[config.mk]
export PLATFORM = ihp-sg13g2
export DESIGN_NAME = mem_port_arbiter_flat
export DESIGN_NICKNAME = d
export VERILOG_FILES = /design/src/rtl/crypto_pkg.sv /design/src/rtl/mem_port_arbiter_if.sv /design/src/rtl/mem_port_arbiter_starve_ctr.sv /design/src/rtl/mem_port_arbiter.sv /design/src/flat_wrapper.sv
export SDC_FILE = /design/constraint.sdc
export NUM_CORES = 1
export LEC_CHECK = 0
export BUFFER_PORTS_ARGS = -buffer_cell sg13g2_buf_2
export CAP_MARGIN = 20
export CORE_MARGIN = 24
export CORE_UTILIZATION = 43
export DETAILED_ROUTE_END_ITERATION = 7
export PLACE_DENSITY = 0.87
export RECOVER_POWER = 50
export SYNTH_ARGS = -nofsm -noshare
export SYNTH_HDL_FRONTEND = slang
export SYNTH_SLANG_ARGS = --single-unit
[constraint.sdc]
create_clock -name clk -period 1 [get_ports clk]
set_clock_uncertainty 0.1 [all_clocks]
set_input_delay 0.05 -clock clk [delete_from_list [all_inputs] [get_ports clk]]
set_output_delay 0.05 -clock clk [all_outputs]
set_load 0.05 [all_outputs]
[src/rtl/crypto_pkg.sv]
// Shared encodings: control-unit state codes plus memory port arbiter state/owner codes.
package crypto_pkg;

  // Control-unit sequencing states.
  typedef enum logic [2:0] {
    CU_FETCH  = 3'd0,
    CU_DECODE = 3'd1,
    CU_EXEC   = 3'd2,
    CU_MEM    = 3'd3,
    CU_WB     = 3'd4
  } cu_state_e;

  // Memory port arbiter state codes.
  localparam logic [1:0] ARB_IDLE_CODE   = 2'd0;
  localparam logic [1:0] ARB_ACCESS_CODE = 2'd1;
  localparam logic [1:0] ARB_RESP_CODE   = 2'd2;

  typedef enum logic [1:0] {
    ARB_IDLE   = ARB_IDLE_CODE,
    ARB_ACCESS = ARB_ACCESS_CODE,
    ARB_RESP   = ARB_RESP_CODE
  } arb_state_e;

  // Owner of the access in flight.
  localparam logic [1:0] OWNER_NONE = 2'b00;
  localparam logic [1:0] OWNER_CORE = 2'b01;
  localparam logic [1:0] OWNER_HOST = 2'b10;

  function automatic logic [1:0] owner_code(input logic is_host);
    return is_host ? OWNER_HOST : OWNER_CORE;
  endfunction

endpackage

[src/rtl/mem_port_arbiter_if.sv]
// Requester-side memory port: level request with captured command, grant and read-response pulses.
//   master: requester (drives req/we/addr/wdata, receives gnt/rvalid/rdata)
//   slave : arbiter   (receives the request, drives gnt/rvalid/rdata)
interface mem_port_arbiter_if #(
  parameter int unsigned ADDR_W = 8,
  parameter int unsigned DATA_W = 8
);
  logic              req;
  logic              we;
  logic [ADDR_W-1:0] addr;
  logic [DATA_W-1:0] wdata;
  logic              gnt;
  logic              rvalid;
  logic [DATA_W-1:0] rdata;

  modport master (output req, output we, output addr, output wdata,
                  input gnt, input rvalid, input rdata);
  modport slave  (input req, input we, input addr, input wdata,
                  output gnt, output rvalid, output rdata);
endinterface

[src/rtl/mem_port_arbiter_starve_ctr.sv]
// arb_starve_ctr: saturating count of contested arbitrations the host has lost.
//   clk, reset : clock, synchronous active-high reset
//   inc        : host lost a contested arbitration this cycle
//   clr        : host granted this cycle (dominates inc)
//   at_limit   : count has reached STARVE_LIMIT, host wins the next contest
module arb_starve_ctr #(
  parameter int unsigned STARVE_LIMIT = 3
) (
  input  logic clk,
  input  logic reset,
  input  logic inc,
  input  logic clr,
  output logic at_limit
);
  localparam int unsigned CNT_W = $clog2(STARVE_LIMIT + 1);

  logic [CNT_W-1:0] host_wait;

  always_ff @(posedge clk) begin
    if (reset) begin
      host_wait <= '0;
    end else if (clr) begin
      host_wait <= '0;
    end else if (inc && (host_wait != CNT_W'(STARVE_LIMIT))) begin
      host_wait <= host_wait + CNT_W'(1);
    end
  end

  assign at_limit = (host_wait == CNT_W'(STARVE_LIMIT));
endmodule

[src/rtl/mem_port_arbiter.sv]
// mem_port_arbiter: shares one synchronous single-port data RAM between the core MEM
// stage and the host loader; one access in flight, core preferred, host starvation bounded.
//   clk, reset        : clock, synchronous active-high reset
//   core, host        : requester ports (slave side of mem_port_arbiter_if)
//   mem_en/we/addr/wdata : RAM command, zeroed when mem_en is low
//   mem_rdata         : RAM read data, one cycle after a read strobe
//   owner             : 00 none, 01 core, 10 host
//   busy              : arbiter not idle
module mem_port_arbiter
  import crypto_pkg::*;
#(
  parameter int unsigned ADDR_W       = 8,
  parameter int unsigned DATA_W       = 8,
  parameter int unsigned STARVE_LIMIT = 3
) (
  input  logic              clk,
  input  logic              reset,
  mem_port_arbiter_if.slave core,
  mem_port_arbiter_if.slave host,
  output logic              mem_en,
  output logic              mem_we,
  output logic [ADDR_W-1:0] mem_addr,
  output logic [DATA_W-1:0] mem_wdata,
  input  logic [DATA_W-1:0] mem_rdata,
  output logic [1:0]        owner,
  output logic              busy
);
  arb_state_e        state;
  logic [1:0]        owner_q;
  logic              cap_we;
  logic [ADDR_W-1:0] cap_addr;
  logic [DATA_W-1:0] cap_wdata;
  logic              mem_en_q;
  logic              core_gnt_q, host_gnt_q;
  logic              core_rvalid_q, host_rvalid_q;
  logic              busy_q;

  logic host_at_limit;
  logic host_win_c, core_win_c;
  logic arb_c;
  logic core_rvalid_c, host_rvalid_c;

  // Host takes a contested cycle only once it has lost STARVE_LIMIT times in a row.
  assign arb_c      = (state == ARB_IDLE);
  assign host_win_c = host.req & (~core.req | host_at_limit);
  assign core_win_c = core.req & ~host_win_c;

  arb_starve_ctr #(.STARVE_LIMIT(STARVE_LIMIT)) u_starve (
    .clk      (clk),
    .reset    (reset),
    .inc      (arb_c & host.req & core_win_c),
    .clr      (arb_c & host_win_c),
    .at_limit (host_at_limit)
  );

  // Arbitration / access sequencing with registered pulses.
  always_ff @(posedge clk) begin
    if (reset) begin
      state         <= ARB_IDLE;
      owner_q       <= OWNER_NONE;
      cap_we        <= 1'b0;
      cap_addr      <= '0;
      cap_wdata     <= '0;
      mem_en_q      <= 1'b0;
      core_gnt_q    <= 1'b0;
      host_gnt_q    <= 1'b0;
      core_rvalid_q <= 1'b0;
      host_rvalid_q <= 1'b0;
      busy_q        <= 1'b0;
    end else begin
      mem_en_q      <= 1'b0;
      core_gnt_q    <= 1'b0;
      host_gnt_q    <= 1'b0;
      core_rvalid_q <= 1'b0;
      host_rvalid_q <= 1'b0;
      case (state)
        ARB_IDLE: begin
          if (host_win_c || core_win_c) begin
            state    <= ARB_ACCESS;
            busy_q   <= 1'b1;
            mem_en_q <= 1'b1;
            owner_q  <= owner_code(host_win_c);
            if (host_win_c) begin
              host_gnt_q <= 1'b1;
              cap_we     <= host.we;
              cap_addr   <= host.addr;
              cap_wdata  <= host.wdata;
            end else begin
              core_gnt_q <= 1'b1;
              cap_we     <= core.we;
              cap_addr   <= core.addr;
              cap_wdata  <= core.wdata;
            end
          end
        end
        ARB_ACCESS: begin
          if (cap_we) begin
            state   <= ARB_IDLE;
            owner_q <= OWNER_NONE;
            busy_q  <= 1'b0;
          end else begin
            state         <= ARB_RESP;
            core_rvalid_q <= (owner_q == OWNER_CORE);
            host_rvalid_q <= (owner_q == OWNER_HOST);
          end
        end
        default: begin
          state   <= ARB_IDLE;
          owner_q <= OWNER_NONE;
          busy_q  <= 1'b0;
        end
      endcase
    end
  end

  // Reset abandons an access in the same cycle: no strobe, grant or response escapes.
  assign mem_en    = mem_en_q & ~reset;
  assign mem_we    = mem_en & cap_we;
  assign mem_addr  = mem_en ? cap_addr  : '0;
  assign mem_wdata = mem_en ? cap_wdata : '0;

  assign core_rvalid_c = core_rvalid_q & ~reset;
  assign host_rvalid_c = host_rvalid_q & ~reset;

  assign core.gnt    = core_gnt_q & ~reset;
  assign host.gnt    = host_gnt_q & ~reset;
  assign core.rvalid = core_rvalid_c;
  assign host.rvalid = host_rvalid_c;
  assign core.rdata  = core_rvalid_c ? mem_rdata : '0;
  assign host.rdata  = host_rvalid_c ? mem_rdata : '0;

  assign owner = owner_q;
  assign busy  = busy_q;
endmodule
[src/flat_wrapper.sv]
// flat-port wrapper written by rule: the top's interface ports become plain ports
module mem_port_arbiter_flat import crypto_pkg::*;
#(
  parameter int unsigned ADDR_W       = 8,
  parameter int unsigned DATA_W       = 8,
  parameter int unsigned STARVE_LIMIT = 3
)
  (clk, reset, mem_en, mem_we, mem_addr, mem_wdata, mem_rdata, owner, busy, core_req, core_we, core_addr, core_wdata, core_gnt, core_rvalid, core_rdata, host_req, host_we, host_addr, host_wdata, host_gnt, host_rvalid, host_rdata);
  mem_port_arbiter_if #(.ADDR_W(ADDR_W), .DATA_W(DATA_W)) core_i ();
  mem_port_arbiter_if #(.ADDR_W(ADDR_W), .DATA_W(DATA_W)) host_i ();
  input  logic clk;
  input  logic reset;
  output logic mem_en;
  output logic mem_we;
  output logic [ADDR_W-1:0] mem_addr;
  output logic [DATA_W-1:0] mem_wdata;
  input  logic [DATA_W-1:0] mem_rdata;
  output logic [1:0] owner;
  output logic busy;
  input wire logic [$bits(core_i.req)-1:0] core_req;
  input wire logic [$bits(core_i.we)-1:0] core_we;
  input wire logic [$bits(core_i.addr)-1:0] core_addr;
  input wire logic [$bits(core_i.wdata)-1:0] core_wdata;
  output wire logic [$bits(core_i.gnt)-1:0] core_gnt;
  output wire logic [$bits(core_i.rvalid)-1:0] core_rvalid;
  output wire logic [$bits(core_i.rdata)-1:0] core_rdata;
  input wire logic [$bits(host_i.req)-1:0] host_req;
  input wire logic [$bits(host_i.we)-1:0] host_we;
  input wire logic [$bits(host_i.addr)-1:0] host_addr;
  input wire logic [$bits(host_i.wdata)-1:0] host_wdata;
  output wire logic [$bits(host_i.gnt)-1:0] host_gnt;
  output wire logic [$bits(host_i.rvalid)-1:0] host_rvalid;
  output wire logic [$bits(host_i.rdata)-1:0] host_rdata;
  assign core_i.req = core_req;
  assign core_i.we = core_we;
  assign core_i.addr = core_addr;
  assign core_i.wdata = core_wdata;
  assign core_gnt = core_i.gnt;
  assign core_rvalid = core_i.rvalid;
  assign core_rdata = core_i.rdata;
  assign host_i.req = host_req;
  assign host_i.we = host_we;
  assign host_i.addr = host_addr;
  assign host_i.wdata = host_wdata;
  assign host_gnt = host_i.gnt;
  assign host_rvalid = host_i.rvalid;
  assign host_rdata = host_i.rdata;
  mem_port_arbiter #(.ADDR_W(ADDR_W), .DATA_W(DATA_W), .STARVE_LIMIT(STARVE_LIMIT)) u_core (.clk(clk), .reset(reset), .core(core_i), .host(host_i), .mem_en(mem_en), .mem_we(mem_we), .mem_addr(mem_addr), .mem_wdata(mem_wdata), .mem_rdata(mem_rdata), .owner(owner), .busy(busy));
endmodule
==> out/results.ini, run 1 <==
[run_status]
status = complete, but fails checks
violations = setup timing

[grt]
grt_pass1_vias = 1938
overflow = 0
antenna_found_initial = 0
grt_first_pass_wirelength_um = 13500
grt_usage = 0.0716
grt_max_degree = 9

[pwr]
p_sw_frac = 0.207
peakVddDrop_v = 0.00550
p_comb_frac = 0.184
p_leak_nw = 147
seq_power_share = 0.599
p_int_mw = 2.29
power_density_nw_per_um2 = 568
power.total_mw = 2.89
p_switching_mw = 0.597
clock_power_share = 0.217

[placed_design]
hpwl_um = 6460
placed_area_um2 = 4000
place.gp.congestion = 0.596
portBuffers = 86

[clocking]
cts_tree = built
cts_made_buffers = 9
clockRootBuffer = buf_4
clk_path_buf_depth = 2
htree_levels = 3
clk_pin_slew_ns = 0.04
cts_sinks = 29
clock_latency_ns = 0.22

[yosys]
yosys.area_share.xor_xnor = 0
synth.cell_area_um2 = 2990
synth_comb_area_leader = simple AND/OR/NAND/NOR gates
synth_top_area_share = 0.475
yosysMostFrequentCell = and2_1
seq_area_frac_synth = 0.475
synth_cells = 183
yosys.area.top_type = dfrbpq_1
synth_compound_area_frac = 0.110
syn_area_per_cell_um2 = 16.3
synth_common_cells = and2_1, dfrbpq_1, nor2_1, nor3_1, a221oi_1
synthFlopType = dfrbpq_1
synth_cell_types = 27
yosys_warnings = 1
synth-simple-area-share = 0.337
ys_ff_latch = 29
synth.area.top_cells = dfrbpq_1, and2_1, a221oi_1, nor3_1, nor2_1
muxShareOfSynthArea = 0

[route]
via_per_inst = 5.14
drt_iter0_drc = 92
drt_drc_violations_left = 0
vias = 1816
wirelength_um = 9100
wl_per_cell_um = 25.8
first_pass_iters = 4
ant_nets = 0

[sta]
hold_viol_final = 0
timing.fmax_mhz = 962
setup_viol = 31
worst_slew_pin_slew_ns = 0.221
rsz0062_at_grt = true
whs_ns = 0.00837
period_share = 1.04
post-route-worst-setup-slack_ns = -0.0393
slew_headroom = 0.912
drv_fanout = 0
layout_min_cycle_time_ns = 1.04
maxSlewViolCount = 0

[worst_setup_path]
endpoint_kind = output pin
worstPathRequired_ns = 0.85
startpoint_type = register
cp_max_fo = 6
cp.arrival_ns = 0.89
crit_type = register to output pin
reg2reg_depth = 6

[finish]
areaGrowthSynthToFinish_pct = 70.0
layout-drive-gt1-share = 0.365
fillers = 297
fin_area_um2 = 5090
final_nets = 398
num_antenna_cells = 0

[floorplan]
num_rows = 21
core-area_um2 = 6590
tapCellCount = 0
start_util = 0.454
die_h_um = 131
die_area_um2 = 17300
dieWidth_um = 131
ios = 87

[hold_path]
hold_path.class = primary input to register
whs_path_depth = 3

[run]
max_cap_viol_count = 0

## what timing repair did
| item | in CTS | in global routing |
|---|---|---|
| setup endpoints to repair | 37 | 53 |
| pin swaps | 26 | 40 |
| hold endpoints to repair | 17 | 0 |
| setup buffers | 8 | 3 |
| gates resized for setup | 62 | 30 |
| hold buffers | 18 | 0 |
## stage by stage
step / setup TNS [ns] / utilization / instances / setup slack (ns)
3_3_place_gp: 0 / 0.607 / 312 / 0.0180
3_5_place_dp: -0.218 / 0.607 / 312 / -0.0473
2_1_floorplan: 0 / - / 211 / 0.0567
6_report: -0.630 / 0.772 / 353 / -0.0393
4_1_cts: -0.459 / 0.744 / 350 / -0.0352
5_1_grt: -4.10 / 0.772 / 353 / -0.134
## layout by cell type, fill, tap and decap left out
| cell type | instances |
|---|---|
| buf_2 | 65 |
| and2_1 | 47 |
| buf_8 | 35 |
| dfrbpq_1 | 29 |
| tiehi | 29 |
| buf_1 | 22 |
| nor2_1 | 19 |
| dlygate4sd3_1 | 18 |
| a221oi_1 | 17 |
| nor3_1 | 17 |
| buf_4 | 12 |
| inv_1 | 8 |
| nor2b_2 | 5 |
| and2_2 | 5 |
| nor2b_1 | 3 |
| o21ai_1 | 3 |
| a21o_1 | 3 |
| nand2_1 | 3 |
| nor2_2 | 2 |
| nor3_2 | 2 |
| nand2b_2 | 1 |
| nand2b_1 | 1 |
| nor4_2 | 1 |
| nand4_1 | 1 |
| a21oi_1 | 1 |
| nor4_1 | 1 |
| and3_1 | 1 |
| or4_1 | 1 |
| a21oi_2 | 1 |
## sequential cells by signal (all words and copies together), names as in the netlist, 2 cells and up
register,flops
u_core.cap_addr,8
u_core.cap_wdata,8
u_core.owner,2
u_core.state,2
u_core.u_starve.host_wait,2
## kinds of logic after synthesis
group                  after synthesis
AOI/OAI and AO/OA                   25
other                                1
buffers and inverters               18
and+or+nand+nor                    110
DFF                                 29
## path summary, 6_finish.rpt
path,start,to,slack (ns)
worst max-delay path,u_core.mem_en_q$_SDFF_PP0_,mem_wdata[7],-0.04
worst min-delay path,core_addr[6],u_core.cap_addr[6]$_SDFFE_PP0P_,0.008
worst max register to register,u_core.u_starve.host_wait[1]$_SDFFE_PP0P_,u_core.cap_wdata[6]$_SDFFE_PP0P_,-0.03
worst min register to register,u_core.owner[1]$_SDFFE_PP0P_,u_core.core_rvalid_q$_SDFF_PP0_,0.19
## power groups by stage
stage / clock [mW] / sequential, mW / combinational (mW)
2_1_floorplan: 0 / 1.76 / 0.269
3_3_place_gp: 0 / 1.74 / 0.408
3_5_place_dp: 0 / 1.75 / 0.417
4_1_cts: 0.643 / 1.73 / 0.502
5_1_grt: 0.700 / 1.74 / 0.583
6_report: 0.628 / 1.73 / 0.532
## critical path, stage by stage, from the launching register on
cell,delay (ns)
dfrbpq_1,0.17
nor2b_2,0.15
buf_2,0.14
and2_1,0.12
buf_8,0.10
## per-layer routing
metal	routed length, um	global-route usage	vias up
Metal1	-	-	958
Metal2	5170	0.192	806
Metal3	3610	0.103	50
Metal4	322	0.00264	2
Metal5	6	0	-
## layout make-up
type                    instances  area (um^2)  share of cell area
multi-input cells             135         1370               0.269
repair buffers                143         1910               0.376
inverters                       5         27.2             0.00535
flip-flops and latches         29         1420               0.279
clock buffers                   9          131              0.0257
tie cells                      29          210              0.0414
clock inverters                 3         16.3             0.00321
Note: power is estimated with default switching activity, not from simulation.
==> inputs of run 2 (changes only) <==
CORE_UTILIZATION = 45   (was 43)
SLEW_MARGIN = 30   (was unset)
clock period = 1.35 ns   (was 1 ns; I/O delays follow)
==> run 2 against run 1 <==
  * The flow now finishes without violations
  * Sequential share of layout area is 5.1 points higher
  * Via count fell by 2.4%
  * Clock power down 26%
  * Non-clock buffer count fell by 21
  * Combinational power shrank 39%
  * Final cell count decreased by 5.9%
  * Global-route usage decreased by 0.53 points
  * Wire length is 11% lower
  * Hold slack better by 0.0022 ns
  * Critical endpoint is now mem_addr[2]
  * Largest cell class is now registers
==> out/results.ini, run 2 (same netlist as run 1, synthesis figures left out) <==
[sta]
layout_min_cycle_time_ns = 1.27
slew_headroom = 0.872  ; -0.0400
timing.fmax_mhz = 790
setup_viol = 0  ; -100%
period_share = 0.938
maxSlewViolCount = 0  ; unchanged
finalSetupTns_ns = 0  ; +0.630 ns
drv_fanout = 0  ; unchanged
whs_ns = 0.0106  ; +0.00222 ns
worst_slew_pin_slew_ns = 0.322  ; +0.100 ns
hold_viol_final = 0  ; unchanged
rsz0062_at_grt = false

[route]
ant_nets = 0  ; unchanged
vias = 1772  ; -2.4%
wl_per_cell_um = 24.3  ; -5.8%
drt_iter0_drc = 99  ; +7.6%
wl_metal4_um = 215  ; -33%
wl_metal3_um = 2950  ; -18%
via_per_inst = 5.34  ; +3.7%
wirelength_um = 8070  ; -11%
drt-metal2-wl_um = 4900  ; -5.2%
drt_drc_violations_left = 0  ; unchanged
first_pass_iters = 4  ; unchanged
topRoutingLayerUsed = Metal4

[finish]
final_nets = 377  ; -5.3%
seqCellArea_um2 = 1420  ; unchanged
fillers = 302  ; +1.7%
areaGrowthSynthToFinish_pct = 43.8
multi_input_area_um2 = 1320  ; -3.6%
final_common_cell = buf_2
reg_top3 = u_core.cap_addr (8), u_core.cap_wdata (8)
layout-drive-gt1-share = 0.259  ; -0.106
num_antenna_cells = 0  ; unchanged
final_cell_mix = buf_2, and2_1, buf_1

[worst_setup_path]
crit_type = primary input to output pin
reg2reg_from = u_core.state[1]$_SDFFE_PP0P_
startpoint_type = primary input
rrSetupSlack_ns = 0.16  ; +0.19 ns
cp_max_fo = 8  ; +2
reg2reg_depth = 5  ; -1
r2r_end = u_core.cap_wdata[4]$_SDFFE_PP0P_
critPathTopFamily = buffers and inverters
endpoint_kind = output pin
crit_path_frequent_cell = buf_2
cpMaxStageDelayCell = dlygate4sd3_1
worstPathRequired_ns = 1.18  ; +0.33 ns
crit_cells = 6  ; +2
crit_chain = dlygate4sd3_1 > buf_2 > nor2b_2 > buf_2 > and2_1 > buf_2
cp.arrival_ns = 1.10  ; +0.21 ns
critPathBufInv = 4  ; +2
cp_slowest_stage_delay_ns = 0.36  ; +0.19 ns

[placed_design]
hpwl_um = 6300  ; -2.6%
place.gp.congestion = 0.520  ; -13%
portBuffers = 86  ; unchanged

[pwr]
peakVddDrop_v = 0.00448  ; -18%
p_sw_frac = 0.202  ; -0.00461
p_int_mw = 1.65  ; -28%
power_density_nw_per_um2 = 481  ; -15%
p_switching_mw = 0.418  ; -30%
clock_power_share = 0.223  ; +0.006
seq_power_share = 0.620  ; +0.021
p_leak_nw = 143  ; -2.4%
p_comb_frac = 0.157  ; -0.027

[grt]
grt_first_pass_wirelength_um = 11600  ; -14%
overflow = 0  ; unchanged
grt_max_degree = 9  ; unchanged
grt_pass1_vias = 1735  ; -10%
grt_usage = 0.0663  ; -0.00528
antenna_found_initial = 0  ; unchanged

[clocking]
cts_sinks = 29  ; unchanged
htree_levels = 3  ; unchanged
clock_latency_ns = 0.22  ; about the same
clk_path_buf_depth = 2  ; unchanged
cts_made_buffers = 9  ; unchanged
clk_pin_slew_ns = 0.04  ; about the same
postCtsSetupBuffers = 0  ; -8
clockRootBuffer = buf_4
cts_tree = built

[hold_path]
whs_path_depth = 3  ; unchanged
hold_start = host_req
hold_path.class = primary input to register
hold_path_end = u_core.u_starve.host_wait[0]$_SDFFE_PP0P_

[floorplan]
tapCellCount = 0  ; unchanged
die_h_um = 130  ; -1.4%
dieWidth_um = 130  ; -1.4%
core-area_um2 = 6130  ; -7.0%
ios = 87  ; unchanged
die_area_um2 = 16800  ; -2.8%
num_rows = 20  ; -4.8%
start_util = 0.488  ; +0.0340

[run]
max_cap_viol_count = 0  ; unchanged

[run_status]
status = finished clean

-- run 2: cell type report --
| type | instances | share of cell area |
|---|---|---|
| Clock inverter | 3 | 0.00379 |
| Timing Repair Buffer | 122 | 0.274 |
| Tie cell | 29 | 0.0489 |
| Multi-Input combinational cell | 135 | 0.307 |
| Inverter | 5 | 0.00632 |
| Sequential cell | 29 | 0.330 |
| Clock buffer | 9 | 0.0304 |
-- run 2: worst max path at each step --
stage / from / to / slack (ns)
global placement: u_core.u_starve.host_wait[0]$_SDFFE_PP0P_ / u_core.cap_wdata[4]$_SDFFE_PP0P_ / 0.23
CTS: reset / mem_addr[2] / 0.03
finish: reset / mem_addr[2] / 0.08
floorplan: u_core.mem_en_q$_SDFF_PP0_ / mem_addr[0] / 0.30
global route: core_req / u_core.cap_wdata[4]$_SDFFE_PP0P_ / 0.01
detailed placement: u_core.u_starve.host_wait[0]$_SDFFE_PP0P_ / u_core.cap_wdata[4]$_SDFFE_PP0P_ / 0.14
-- run 2: per-stage QoR --
stage	area (um^2)	setup WS (ns)	util	std cells	power, mW
after global routing	4300	0.0133	0.702	332	2.15
after floorplan	3200	0.295	-	211	1.50
final	4300	0.0838	0.702	332	2.07
after CTS	4330	0.0264	0.707	331	2.08
after global placement	3910	0.232	0.637	302	1.58
after detailed placement	3910	0.142	0.637	302	1.59
-- run 2: what timing repair did --
item	in CTS	in global routing
resized for setup	0	3
hold buffers	17	1
setup endpoints to repair	0	20
endpoints found under the hold margin	17	1
-- run 2: power groups by stage --
stage | sequential, mW | combinational [mW] | clock, mW
floorplan | 1.30 | 0.199 | 0
detailed placement | 1.30 | 0.296 | 0
global placement | 1.29 | 0.289 | 0
CTS | 1.28 | 0.328 | 0.469
global route | 1.29 | 0.359 | 0.506
finish | 1.28 | 0.325 | 0.462
-- run 2: metal layers --
layer / vias up / track usage
Metal4: 0 / 0
Metal5: - / 0
Metal2: 802 / 0.198
Metal3: 48 / 0.0813
Metal1: 922 / -
-- run 2: tightest hold or removal path: stages --
cell,delay (ns)
buf_2,0.09
nand4_1,0.06
a21oi_1,0.07
